$ cat src/rtl/nand_seq_pkg.sv
// Shared constants for the NAND page-read sequencer: wrapper register map, command codes,
// error encoding, FSM state codes and the per-step CMD write data.
package nand_seq_pkg;

    localparam logic [7:0] DATA_REG_ADDR   = 8'h00;
    localparam logic [7:0] CMD_REG_ADDR    = 8'h04;
    localparam logic [7:0] STATUS_REG_ADDR = 8'h0C;

    localparam logic [7:0] CMD_RESET   = 8'h00;
    localparam logic [7:0] CMD_SEL     = 8'h0D;
    localparam logic [7:0] CMD_READ1   = 8'h01;
    localparam logic [7:0] CMD_READ2   = 8'h03;
    localparam logic [7:0] CMD_XFER    = 8'h0E;

    localparam logic [1:0] ERR_OK      = 2'd0;
    localparam logic [1:0] ERR_SLV     = 2'd1;
    localparam logic [1:0] ERR_TIMEOUT = 2'd2;

    localparam logic [2:0] ST_IDLE        = 3'd0;
    localparam logic [2:0] ST_STEP_SETUP  = 3'd1;
    localparam logic [2:0] ST_STEP_ACCESS = 3'd2;
    localparam logic [2:0] ST_POLL_SETUP  = 3'd3;
    localparam logic [2:0] ST_POLL_ACCESS = 3'd4;
    localparam logic [2:0] ST_DRAIN       = 3'd5;
    localparam logic [2:0] ST_FINISH      = 3'd6;

    // Steps 0..4 are the setup writes, 5 is the per-byte 0x0E write, 6 is the DATA read.
    localparam logic [2:0] STEP_LAST_SETUP = 3'd4;
    localparam logic [2:0] STEP_XFER       = 3'd5;
    localparam logic [2:0] STEP_DATA       = 3'd6;

    function automatic logic [31:0] step_wdata(input logic [2:0] step, input logic [7:0] addr);
        case (step)
            3'd0:    step_wdata = {24'h0, CMD_RESET};
            3'd1:    step_wdata = {24'h0, CMD_SEL};
            3'd2:    step_wdata = {24'h0, addr};
            3'd3:    step_wdata = {24'h0, CMD_READ1};
            3'd4:    step_wdata = {24'h0, CMD_READ2};
            default: step_wdata = {24'h0, CMD_XFER};
        endcase
    endfunction

endpackage

$ cat src/rtl/nand_apb_read_sequencer_if.sv
// APB bus between the read sequencer (master) and the NAND wrapper (slave).
interface nand_apb_read_sequencer_if #(parameter int ADDR_W = 16) ();
    logic [ADDR_W-1:0] PADDR;
    logic              PSEL;
    logic              PENABLE;
    logic              PWRITE;
    logic [31:0]       PWDATA;
    logic [31:0]       PRDATA;
    logic              PREADY;
    logic              PSLVERR;

    modport master (output PADDR, PSEL, PENABLE, PWRITE, PWDATA,
                    input  PRDATA, PREADY, PSLVERR);
    modport slave  (input  PADDR, PSEL, PENABLE, PWRITE, PWDATA,
                    output PRDATA, PREADY, PSLVERR);
endinterface

$ cat src/rtl/apb_master_xfer.sv
// Single APB transfer engine: start in idle launches SETUP then ACCESS until PREADY.
// done/rdata/slverr are valid combinationally on the completing ACCESS cycle.
module apb_master_xfer #(
    parameter int ADDR_W = 16
) (
    input  logic              clk,
    input  logic              rst,
    input  logic              start,
    input  logic [ADDR_W-1:0] addr,
    input  logic [31:0]       wdata,
    input  logic              write,
    output logic              busy,
    output logic              done,
    output logic [31:0]       rdata,
    output logic              slverr,
    nand_apb_read_sequencer_if.master apb
);
    logic              psel_q, psel_d;
    logic              penable_q, penable_d;
    logic              pwrite_q, pwrite_d;
    logic [ADDR_W-1:0] paddr_q, paddr_d;
    logic [31:0]       pwdata_q, pwdata_d;

    always_comb begin
        psel_d    = psel_q;
        penable_d = penable_q;
        pwrite_d  = pwrite_q;
        paddr_d   = paddr_q;
        pwdata_d  = pwdata_q;
        if (!psel_q && start) begin
            psel_d   = 1'b1;
            pwrite_d = write;
            paddr_d  = addr;
            pwdata_d = wdata;
        end else if (psel_q && !penable_q) begin
            penable_d = 1'b1;
        end else if (psel_q && penable_q && apb.PREADY) begin
            // Dropping PSEL here guarantees an idle cycle before the next SETUP.
            psel_d    = 1'b0;
            penable_d = 1'b0;
        end
    end

    always_ff @(posedge clk) begin
        if (rst) begin
            psel_q    <= 1'b0;
            penable_q <= 1'b0;
            pwrite_q  <= 1'b0;
            paddr_q   <= '0;
            pwdata_q  <= '0;
        end else begin
            psel_q    <= psel_d;
            penable_q <= penable_d;
            pwrite_q  <= pwrite_d;
            paddr_q   <= paddr_d;
            pwdata_q  <= pwdata_d;
        end
    end

    assign apb.PSEL    = psel_q;
    assign apb.PENABLE = penable_q;
    assign apb.PWRITE  = pwrite_q;
    assign apb.PADDR   = paddr_q;
    assign apb.PWDATA  = pwdata_q;

    assign busy   = psel_q;
    assign done   = psel_q & penable_q & apb.PREADY;
    assign rdata  = apb.PRDATA;
    assign slverr = apb.PSLVERR;
endmodule

$ cat src/rtl/nand_apb_read_sequencer.sv
// Turns one page-read request into the wrapper CMD/STATUS/DATA APB sequence and
// streams the read bytes out; no APB traffic while a byte waits for dout_ready.
module nand_apb_read_sequencer
    import nand_seq_pkg::*;
#(
    parameter int POLL_MAX = 1024,
    parameter int ADDR_W   = 16
) (
    input  logic       PCLK,
    input  logic       PRESET,
    input  logic       req_valid,
    output logic       req_ready,
    input  logic [7:0] req_addr,
    input  logic [7:0] req_len,
    output logic       dout_valid,
    input  logic       dout_ready,
    output logic [7:0] dout_data,
    output logic       done,
    output logic [1:0] err,
    nand_apb_read_sequencer_if.master apb
);
    localparam int PCW = $clog2(POLL_MAX + 1);

    logic [2:0]        state_q, state_d;
    logic [2:0]        step_q, step_d;
    logic [7:0]        addr_q, addr_d;
    logic [7:0]        cnt_q, cnt_d;
    logic [PCW-1:0]    poll_q, poll_d;
    logic [1:0]        err_q, err_d;
    logic              dv_q, dv_d;
    logic [7:0]        dd_q, dd_d;

    logic              x_start, x_write, x_busy, x_done, x_slverr;
    logic [ADDR_W-1:0] x_addr;
    logic [31:0]       x_wdata, x_rdata;
    logic              rdata_unused;

    assign rdata_unused = ^x_rdata[31:8];

    apb_master_xfer #(.ADDR_W(ADDR_W)) u_xfer (
        .clk    (PCLK),
        .rst    (PRESET),
        .start  (x_start),
        .addr   (x_addr),
        .wdata  (x_wdata),
        .write  (x_write),
        .busy   (x_busy),
        .done   (x_done),
        .rdata  (x_rdata),
        .slverr (x_slverr),
        .apb    (apb)
    );

    always_comb begin
        state_d = state_q;
        step_d  = step_q;
        addr_d  = addr_q;
        cnt_d   = cnt_q;
        poll_d  = poll_q;
        err_d   = err_q;
        dv_d    = dv_q;
        dd_d    = dd_q;
        x_start = 1'b0;
        x_write = 1'b1;
        x_addr  = ADDR_W'(CMD_REG_ADDR);
        x_wdata = step_wdata(step_q, addr_q);
        case (state_q)
            ST_IDLE: begin
                if (req_valid) begin
                    addr_d  = req_addr;
                    cnt_d   = req_len;
                    err_d   = ERR_OK;
                    step_d  = 3'd0;
                    state_d = ST_STEP_SETUP;
                end
            end
            ST_STEP_SETUP: begin
                x_start = !x_busy;
                if (step_q == STEP_DATA) begin
                    x_write = 1'b0;
                    x_addr  = ADDR_W'(DATA_REG_ADDR);
                    x_wdata = '0;
                end
                if (!x_busy) state_d = ST_STEP_ACCESS;
            end
            ST_STEP_ACCESS: begin
                if (x_done) begin
                    if (x_slverr) begin
                        err_d   = ERR_SLV;
                        state_d = ST_FINISH;
                    end else if (step_q == STEP_DATA) begin
                        dd_d    = x_rdata[7:0];
                        dv_d    = 1'b1;
                        cnt_d   = cnt_q - 8'd1;
                        state_d = ST_DRAIN;
                    end else begin
                        poll_d  = '0;
                        state_d = ST_POLL_SETUP;
                    end
                end
            end
            ST_POLL_SETUP: begin
                x_start = !x_busy;
                x_write = 1'b0;
                x_addr  = ADDR_W'(STATUS_REG_ADDR);
                x_wdata = '0;
                if (!x_busy) state_d = ST_POLL_ACCESS;
            end
            ST_POLL_ACCESS: begin
                if (x_done) begin
                    if (x_slverr) begin
                        err_d   = ERR_SLV;
                        state_d = ST_FINISH;
                    end else if (!x_rdata[0]) begin
                        if (step_q == STEP_LAST_SETUP && cnt_q == 8'd0) begin
                            state_d = ST_FINISH;
                        end else begin
                            step_d  = step_q + 3'd1;
                            state_d = ST_STEP_SETUP;
                        end
                    end else if (poll_q == PCW'(POLL_MAX - 1)) begin
                        err_d   = ERR_TIMEOUT;
                        state_d = ST_FINISH;
                    end else begin
                        poll_d  = poll_q + PCW'(1);
                        state_d = ST_POLL_SETUP;
                    end
                end
            end
            ST_DRAIN: begin
                if (dout_ready) begin
                    dv_d = 1'b0;
                    if (cnt_q == 8'd0) begin
                        state_d = ST_FINISH;
                    end else begin
                        step_d  = STEP_XFER;
                        state_d = ST_STEP_SETUP;
                    end
                end
            end
            default: state_d = ST_IDLE;
        endcase
    end

    always_ff @(posedge PCLK) begin
        if (PRESET) begin
            state_q <= ST_IDLE;
            step_q  <= 3'd0;
            addr_q  <= 8'd0;
            cnt_q   <= 8'd0;
            poll_q  <= '0;
            err_q   <= ERR_OK;
            dv_q    <= 1'b0;
            dd_q    <= 8'd0;
        end else begin
            state_q <= state_d;
            step_q  <= step_d;
            addr_q  <= addr_d;
            cnt_q   <= cnt_d;
            poll_q  <= poll_d;
            err_q   <= err_d;
            dv_q    <= dv_d;
            dd_q    <= dd_d;
        end
    end

    assign req_ready  = (state_q == ST_IDLE);
    assign done       = (state_q == ST_FINISH);
    assign err        = err_q;
    assign dout_valid = dv_q;
    assign dout_data  = dd_q;
endmodule

$ cat src/flat_wrapper.sv
// flat-port wrapper written by rule: the top's interface ports become plain ports
module nand_apb_read_sequencer_flat import nand_seq_pkg::*;
#(
    parameter int POLL_MAX = 1024,
    parameter int ADDR_W   = 16
)
  (PCLK, PRESET, req_valid, req_ready, req_addr, req_len, dout_valid, dout_ready, dout_data, done, err, apb_PADDR, apb_PSEL, apb_PENABLE, apb_PWRITE, apb_PWDATA, apb_PRDATA, apb_PREADY, apb_PSLVERR);
  nand_apb_read_sequencer_if #(.ADDR_W(ADDR_W)) apb_i ();
  input  logic PCLK;
  input  logic PRESET;
  input  logic req_valid;
  output logic req_ready;
  input  logic [7:0] req_addr;
  input  logic [7:0] req_len;
  output logic dout_valid;
  input  logic dout_ready;
  output logic [7:0] dout_data;
  output logic done;
  output logic [1:0] err;
  output wire logic [$bits(apb_i.PADDR)-1:0] apb_PADDR;
  output wire logic [$bits(apb_i.PSEL)-1:0] apb_PSEL;
  output wire logic [$bits(apb_i.PENABLE)-1:0] apb_PENABLE;
  output wire logic [$bits(apb_i.PWRITE)-1:0] apb_PWRITE;
  output wire logic [$bits(apb_i.PWDATA)-1:0] apb_PWDATA;
  input wire logic [$bits(apb_i.PRDATA)-1:0] apb_PRDATA;
  input wire logic [$bits(apb_i.PREADY)-1:0] apb_PREADY;
  input wire logic [$bits(apb_i.PSLVERR)-1:0] apb_PSLVERR;
  assign apb_PADDR = apb_i.PADDR;
  assign apb_PSEL = apb_i.PSEL;
  assign apb_PENABLE = apb_i.PENABLE;
  assign apb_PWRITE = apb_i.PWRITE;
  assign apb_PWDATA = apb_i.PWDATA;
  assign apb_i.PRDATA = apb_PRDATA;
  assign apb_i.PREADY = apb_PREADY;
  assign apb_i.PSLVERR = apb_PSLVERR;
  nand_apb_read_sequencer #(.POLL_MAX(POLL_MAX), .ADDR_W(ADDR_W)) u_core (.PCLK(PCLK), .PRESET(PRESET), .req_valid(req_valid), .req_ready(req_ready), .req_addr(req_addr), .req_len(req_len), .dout_valid(dout_valid), .dout_ready(dout_ready), .dout_data(dout_data), .done(done), .err(err), .apb(apb_i));
endmodule
$ cat config.mk
export PLATFORM = asap7
export DESIGN_NAME = nand_apb_read_sequencer_flat
export DESIGN_NICKNAME = d
export VERILOG_FILES = /design/src/rtl/nand_seq_pkg.sv /design/src/rtl/nand_apb_read_sequencer_if.sv /design/src/rtl/apb_master_xfer.sv /design/src/rtl/nand_apb_read_sequencer.sv /design/src/flat_wrapper.sv
export SDC_FILE = /design/constraint.sdc
export NUM_CORES = 1
export LEC_CHECK = 0
export BUFFER_PORTS_ARGS = -buffer_cell BUFx2_ASAP7_75t_R
export CORE_ASPECT_RATIO = 2
export CORE_MARGIN = 1
export CORE_UTILIZATION = 48
export CORNER = TC
export DETAILED_ROUTE_END_ITERATION = 16
export GPL_ROUTABILITY_DRIVEN = 0
export GPL_TIMING_DRIVEN = 0
export PLACE_DENSITY = 0.79
export SLEW_MARGIN = 20
export SYNTH_ARGS = -nofsm -noshare
export SYNTH_HDL_FRONTEND = slang
export SYNTH_SLANG_ARGS = --single-unit
$ cat constraint.sdc
# times in ps, capacitances in fF
create_clock -name PCLK -period 315 [get_ports PCLK]
set_input_delay 63 -clock PCLK [delete_from_list [all_inputs] [get_ports PCLK]]
set_output_delay 63 -clock PCLK [all_outputs]
set_load 5 [all_outputs]
==> out/metrics.yaml, run 1 <==
status: "finished with violations"
violations: "negative setup slack"
period_minus_slack_ps: 316
yosys_most_used_dff: "DFFHQNx1"
cts-root-buf: "BUFx4"
drt_iter0_drc: 91
cap_viol_max_count: 0
cp_top_family: "simple AND/OR/NAND/NOR gates"
finClkSkew_ps: 3.72
numClockSinks: 57
overflow: 0
m3_length_um: 602
rsz0062_at_grt: "yes"
vias_per_cell: 6.06
grt_pass1_wl_um: 1720
final-hold-violation-count: 0
finalCritPeriodShare_pct: 100
grt_max_degree: 11
synth_area_um2: 49.2
drt-wirelength-per-cell_um: 1.67
io_pins: 118
ff_latch_area_um2: 16.6
synthArstFlopShare_pct: 0
dp_hpwl_um: 850
die_w_um: 9.16
powerDensity_mw_per_mm2: 15600
synth_warnings: 1
numCtsBuffers: 9
synth_top_area_share_pct: 33.8
seq_area_frac_synth_pct: 33.8
crit_path_max_fanout: 8
required_ps: 364
slowest_delay_ps: 62
crit_arrival_ps: 366
crit_slowest_cell: "DFFHQNx1"
route.m4.wl_um: 77
path_class: "flop to flop"
clock_latency_ps: 62
syn_inst: 422
start_kind: "flop"
area_growth_pct: 24.1
multi_input_area_um2: 25.4
synth_top_cell_by_area: "DFFHQNx1"
crit_buf_inv: 2
place_ws_ps: -23.7
dieHeight_um: 16.3
power.leakage_uw: 0.0579
nFillCells: 561
diodes: 0
vdd.ir_drop.worst_v: 0.00377
cts_tree: "built"
core_area_um2: 100
ant_nets: 0
setup_viol: 3
endpoint_kind: "flop"
dr.pass1.iters: 3
grt_usage_pct: 8.93
ys_seq_elements: 57
layout-drive-gt1-share_pct: 41.9
worst_pin_slew_ps: 115
synthTopCellsByArea: "DFFHQNx1 (34%), BUFx2 (8.4%), OA211x2 (8.1%), NAND2x1 (6.8%), AO21x1 (5.9%)"
syn_avg_cell_area_um2: 0.117
drc_errors: 0
fin_nets: 591
setup_tns_ps: -2.44
cts_buffer_depth: 2
io_buffers: 55
num_rows: 52
final_max_slew_viol_count: 0
start_util_pct: 49.2
htreeDepth: 3
ys_types: 34
relSlewSlack_pct: 64.1
dieArea_um2: 149
fin_ws_ps: -1.20
clk_pin_slew_ps: 21
yosys-top-cells-count: "BUFx2 (57), DFFHQNx1 (57), INVx1 (53)"
num_vias: 3914
crit_chain: "OR4x1 -> OR4x1 -> BUFx6f -> OAI21x1 -> AO211x2 -> BUFx6f -> AO21x1 -> AO32x1"
fmax_mhz: 3160
min_path_type: "input pin to flop"
grt_pass1_vias: 3821
drt-m2-wl_um: 342
routed_wirelength_um: 1080
[worst min-delay path: cells and delay by family]
family,cells,cell delay (ps)
compound gates,2,25
buf+inv,1,16
[state kept, by name, indices dropped and copies added (netlist names)]
name,cells
u_core.poll_q,11
u_core.addr_q,8
u_core.cnt_q,8
u_core.dout_data,8
u_core.u_xfer.apb.PWDATA,8
u_core.state_q,3
u_core.step_q,3
u_core.err,2
u_core.u_xfer.apb.PADDR,2
u_core.dout_valid,1
u_core.u_xfer.apb.PENABLE,1
u_core.u_xfer.apb.PSEL,1
u_core.u_xfer.apb.PWRITE,1
[timing repair]
action / in CTS / in global routing
resized for setup: 7 / 10
setup buffers: 3 / 8
cloned: 1 / 1
hold buffers: 0 / 0
pin swaps: 4 / 6
setup endpoints to repair: 20 / 21
[placed cells by master, fill, tap and decap left out, types with 2 or more instances in the layout]
cell,instances
AO221x1,3
AND5x1,5
AOI211x1,2
NOR2x1,7
NAND2x2,2
TIELOx1,38
INVx3,4
AND4x1,3
AO32x1,6
NAND2x1,37
OAI22x1,5
BUFx3,11
OR3x1,17
BUFx6f,8
XNOR2x2,2
BUFx4,9
AND3x1,17
AND2x2,13
AOI21x1,15
BUFx4f,2
OAI21x1,9
DFFHQNx1,57
OA211x2,34
INVx1,50
OR4x1,7
OR2x2,9
INVx2,4
AO21x1,33
OA21x2,12
BUFx2,111
[power breakdown]
group	internal [uW]	total [uW]	switching, uW
clock network	80.8	163	82.3
logic	207	474	267
registers	284	313	29.3
[worst paths after layout]
check                    from  cells after the start  slack [ps]                to
max          u_core.poll_q[2]                      8          -1  u_core.poll_q[6]
min                req_len[2]                      3          30   u_core.cnt_q[2]
max reg2reg  u_core.poll_q[2]                      8          -1  u_core.poll_q[6]
min reg2reg  u_core.poll_q[3]                      1          60  u_core.poll_q[3]
[stage by stage]
| step | area (um^2) | hold slack (ps) | total power [uW] | utilization, % | std cells |
|---|---|---|---|---|---|
| after global routing | 61.0 | 27.2 | 979 | 61.0 | 646 |
| after CTS | 60.1 | 29.2 | 934 | 60.0 | 638 |
| after detailed placement | 57.9 | 60.7 | 771 | 57.8 | 618 |
| final | 61.0 | 29.8 | 950 | 61.0 | 646 |
| after global placement | 57.9 | 58.7 | 766 | 57.8 | 618 |
| after floorplan | 50.8 | 56.4 | 704 | - | 459 |
[area by class of cell]
type,count,share of cell area (%)
inverters,54,3.97
flip-flops and latches,57,27.2
clock buffers,12,2.22
well taps,104,4.97
multi-input cells,247,41.7
tie cells,38,2.72
clock inverters,4,0.478
repair buffers,68,8.70
plain buffers,62,8.05
[cells by family after synthesis]
logic type | after synthesis | share of synthesized area [%]
compound gates | 124 | 28.4
simple gates | 121 | 22.4
buf+inv | 117 | 14.7
flops | 57 | 33.8
xor+xnor | 2 | 0.652
other cells | 1 | 0.0889
[metal layers]
layer | GRT usage [%] | vias up | part of all wire (%)
M1 | - | 1605 | -
M2 | 15.0 | 2023 | 32
M3 | 21.0 | 228 | 56
M4 | 2.92 | 58 | 7.1
M5 | 4.08 | 0 | 5.4
M6 | 0 | 0 | 0
M7 | 0 | - | 0
(Power assumes the default switching activity.)
==> inputs of run 2 (changes only) <==
- RECOVER_POWER: default -> 100
- SKIP_CTS_REPAIR_TIMING: default -> 1
==> out/metrics.yaml, run 2 (synthesis results as in run 1) <==
status: "finished with violations"
violations: "negative setup slack"
regMostFlops: "u_core.poll_q"
finClkSkew_ps: 3.86  # +0.137 ps
worst_pin_slew_ps: 72.2  # -42.7 ps
grt_usage_pct: 8.82  # -0.11 points
start_util_pct: 49.2  # unchanged
dieHeight_um: 16.3  # unchanged
clk_pin_slew_ps: 21  # about the same
layout.cells.non_filler: 649  # +0.46%
finalCritPeriodShare_pct: 104  # +3.3 points
grt_pass1_wl_um: 1700  # -0.93%
required_ps: 365  # about the same
power.leakage_uw: 0.0583  # +0.64%
finalPower_uw: 950  # about the same
route.m4.wl_um: 80  # +3.9%
cap_viol_max_count: 0  # unchanged
period_minus_slack_ps: 327  # +10.5 ps
whs_path_depth: 3  # unchanged
crit_slowest_cell: "DFFHQNx1"
drt_iter0_drc: 98  # +7.7%
io_pins: 118  # unchanged
rrSetupSlack_ps: -12  # -11 ps
dr.pass1.iters: 4  # +1
endpoint_kind: "flop"
fin_util_pct: 61.2  # +0.22 points
numClockSinks: 57  # unchanged
slowest_delay_ps: 54  # -8 ps
dp_hpwl_um: 850  # unchanged
fin_ws_ps: -11.7  # -10.5 ps
multi_input_area_um2: 25.5  # +0.29%
htreeDepth: 3  # unchanged
powerDensity_mw_per_mm2: 15500  # -0.38%
worst_hold_path.endpoint: "u_core.cnt_q[2]"
drt-wirelength-per-cell_um: 1.67  # -0.19%
overflow: 0  # unchanged
relSlewSlack_pct: 77.4  # +13 points
dp.cells: 618  # unchanged
final-hold-violation-count: 0  # unchanged
crit_path_max_fanout: 8  # unchanged
cts_buffer_depth: 2  # unchanged
start_kind: "flop"
m3_length_um: 602  # unchanged
die_w_um: 9.16  # unchanged
fin_nets: 594  # +0.51%
core_area_um2: 100  # unchanged
path_class: "flop to flop"
largest_reg_flops: 11  # unchanged
r2r-start: "u_core.poll_q[0]"
routed.top_layer: "M5"
crit_arrival_ps: 376  # +11 ps
layout-drive-gt1-share_pct: 42.6  # +0.69 points
ff_latch_area_um2: 16.6  # unchanged
drt-m2-wl_um: 345  # +0.88%
area_growth_pct: 24.5
r2r_cells: 8  # unchanged
fmax_mhz: 3060  # -3.2%
vdd.ir_drop.worst_v: 0.00345  # -8.4%
final_max_slew_viol_count: 0  # unchanged
final_common_cell: "BUFx2"
crit_start: "u_core.poll_q[0]"
grt_max_degree: 11  # unchanged
rsz0062_at_grt: "yes"
drc_errors: 0  # unchanged
cts-root-buf: "BUFx4"
numCtsBuffers: 9  # unchanged
num_vias: 3927  # +0.33%
ant_nets: 0  # unchanged
clock_latency_ps: 62  # about the same
routed_wirelength_um: 1080  # +0.28%
cts_tree: "built"
num_rows: 52  # unchanged
min-delay-start: "req_len[2]"
vias_per_cell: 6.05  # -0.13%
r2r_end: "u_core.poll_q[2]"
grt_pass1_vias: 3796  # -0.65%
setup_viol: 11  # +8
crit_chain: "BUFx6f -> OR4x1 -> OR4x1 -> BUFx6f -> OAI21x1 -> AO211x2 -> BUFx2 -> AO221x1"
io_buffers: 55  # unchanged
diodes: 0  # unchanged
layout_common_cells: "BUFx2 (111), DFFHQNx1 (57), INVx1 (50)"
min_path_type: "input pin to flop"
dieArea_um2: 149  # unchanged
nFillCells: 554  # -1.2%
## run 2: cell type report
type | instances | share of cell area (%)
Tap cell | 104 | 4.95
Clock buffer | 12 | 2.21
Timing Repair Buffer | 70 | 8.71
Clock inverter | 4 | 0.476
Sequential cell | 57 | 27.1
Tie cell | 38 | 2.71
Buffer | 63 | 8.21
Multi-Input combinational cell | 247 | 41.6
Inverter | 54 | 3.95
## run 2: worst max-delay path, delay by kind of cell, from the launching register on
family                 cells  cell delay (ps)
buffers and inverters      3               76
AOI/OAI and AO/OA          3               85
and+or+nand+nor            2               96
DFF                        1               54
## run 2: how the worst max path moves through the flow
stage / endpoint / cells past startpoint
3_5_place_dp: u_core.cnt_q[3] / 9
6_report: u_core.poll_q[2] / 8
4_1_cts: u_core.cnt_q[3] / 9
5_1_grt: u_core.poll_q[1] / 9
2_1_floorplan: u_core.poll_q[7] / 9
3_3_place_gp: u_core.cnt_q[1] / 9
## run 2: stage by stage
stage / hold WS (ps) / setup TNS, ps / worst slack [ps] / cell area [um^2]
after floorplan: 56.4 / -5.61 / -2.81 / 50.8
after global placement: 58.7 / -227 / -21.2 / 57.9
after detailed placement: 60.7 / -245 / -23.7 / 57.9
after CTS: 29.2 / -276 / -24.7 / 59.5
after global routing: 27.2 / -166 / -18.8 / 61.3
final: 29.8 / -96.7 / -11.7 / 61.3
## run 2: report_power, final
group / switching, uW / internal, uW
combinational: 268 / 206
sequential: 29.1 / 284
clock: 82.3 / 80.8
total: 380 / 570
## run 2: routing by layer
metal | vias to the layer above | GRT usage (%)
M5 | 0 | 4.08
M6 | 0 | 0
M1 | 1611 | -
M2 | 2037 | 14.9
M7 | - | 0
M4 | 52 | 2.92
M3 | 227 | 20.6
==> inputs of run 3 (changes only) <==
- CORE_UTILIZATION: 48 -> 53
- PLACE_DENSITY: 0.79 -> 0.82
- clock period: 315 -> 350 ps (I/O delays scaled with it)
==> out/metrics.yaml, run 3 (synthesis results as in run 1) <==
core_area_um2: 91.1  # -8.9%
num_rows: 50  # -3.8%
area_growth_pct: 20.9
r2r-start: "u_core.poll_q[0]"
min-delay-start: "req_len[2]"
num_vias: 3843  # -2.1%
start_util_pct: 54.0  # +4.8 points
dieArea_um2: 138  # -7.9%
overflow: 0  # unchanged
cts_tree: "built"
regMostFlops: "u_core.poll_q"
powerDensity_mw_per_mm2: 14100  # -9.2%
status: "finished clean"
clk_pin_slew_ps: 19  # about the same
crit_path_frequent_cell: "BUFx6f"
required_ps: 399  # +34 ps
start_kind: "flop"
endpoint_kind: "flop"
rsz0062_at_grt: "no"
postPlaceCellArea_um2: 57.7  # -0.20%
period_minus_slack_ps: 334  # +6.90 ps
cp_top_family: "compound AO/OA/AOI/OAI gates"
grt_max_degree: 11  # unchanged
die_w_um: 8.81  # -3.8%
slowest_delay_ps: 54  # about the same
finalPower_uw: 838  # -12%
worst_pin_slew_ps: 113  # +40.9 ps
setup_tns_ps: 0  # +96.7 ps
power.leakage_uw: 0.0547  # -6.0%
design_area_um2: 59.5  # -2.9%
io_pins: 118  # unchanged
grt_pass1_vias: 3695  # -2.7%
drt-wirelength-per-cell_um: 1.55  # -7.3%
rrSetupSlack_ps: 16  # +28 ps
drt_iter0_drc: 121  # +23%
layout.cells.non_filler: 629  # -3.1%
dp.cells: 614  # -0.65%
path_class: "flop to flop"
fin_nets: 579  # -2.5%
vdd.ir_drop.worst_v: 0.00283  # -18%
layout_common_cells: "BUFx2 (114), DFFHQNx1 (57), INVx1 (53)"
cts-root-buf: "BUFx4"
largest_reg_flops: 11  # unchanged
cap_viol_max_count: 0  # unchanged
finClkSkew_ps: 3.04  # -0.819 ps
setup_viol: 0  # -11
crit_buf_inv: 3  # unchanged
dp_hpwl_um: 757  # -11%
min_path_type: "input pin to flop"
final_max_slew_viol_count: 0  # unchanged
fmax_mhz: 3000  # -2.1%
vias_per_cell: 6.11  # +0.97%
final_common_cell: "BUFx2"
dieHeight_um: 15.6  # -4.2%
dr.pass1.iters: 3  # -1
drc_errors: 0  # unchanged
layout-drive-gt1-share_pct: 39.7  # -2.9 points
relSlewSlack_pct: 64.7  # -13 points
numCtsBuffers: 9  # unchanged
cts_buffer_depth: 2  # unchanged
ant_nets: 0  # unchanged
worst_hold_slack_ps: 36.2  # +6.34 ps
final-hold-violation-count: 0  # unchanged
numClockSinks: 57  # unchanged
crit_chain: "BUFx6f -> OR4x1 -> OR4x1 -> BUFx6f -> OAI21x1 -> AO211x2 -> BUFx6f -> AO21x1 -> AO32x1"
crit_start: "u_core.poll_q[0]"
htreeDepth: 3  # unchanged
clock_latency_ps: 61  # about the same
crit_arrival_ps: 382  # +6 ps
grt_pass1_wl_um: 1610  # -5.6%
crit_slowest_cell: "DFFHQNx1"
io_buffers: 55  # unchanged
finalCritPeriodShare_pct: 95.3  # -8.4 points
routed_wirelength_um: 974  # -10%
grt_usage_pct: 8.99  # +0.17 points
diodes: 0  # unchanged
crit_path_max_fanout: 10  # +2
-- run 3: final timing paths --
check | cells past startpoint | to
min reg2reg | 1 | u_core.poll_q[3]
min | 3 | u_core.cnt_q[2]
max reg2reg | 9 | u_core.poll_q[7]
max | 9 | u_core.poll_q[7]
-- run 3: routing by layer --
layer  routed length, um  track usage (%)
M6                     0                0
M2                   349             18.3
M5                    55             4.25
M4                    93             3.46
M7                     0                0
M3                   476             18.0
-- run 3: power breakdown --
part / total (uW) / leakage (uW) / internal [uW] / switching, uW
sequential: 280 / 0.0126 / 255 / 24.7
combinational: 404 / 0.0400 / 172 / 232
clock: 153 / 0.00211 / 84.0 / 69.3
-- run 3: through the flow --
step	utilization [%]	setup slack [ps]
after floorplan	-	32.2
after global placement	63.4	15.5
after detailed placement	63.4	15.5
after CTS	65.2	15.3
after global routing	65.3	3.92
final	65.3	16.4
-- run 3: worst min-delay path: stages --
cell and delay [ps]:
BUFx2 16, OAI21x1 12, AOI221x1 13
-- run 3: layout make-up --
| cell class | instances | area, um^2 |
|---|---|---|
| fillers | 519 | 31.6 |
| multi-input cells | 247 | 25.4 |
| flip-flops and latches | 57 | 16.6 |
| plain buffers | 63 | 4.84 |
| repair buffers | 55 | 4.01 |
| well taps | 100 | 2.92 |
| inverters | 54 | 2.38 |
| tie cells | 38 | 1.66 |
| clock buffers | 14 | 1.63 |
| clock inverters | 1 | 0.0729 |
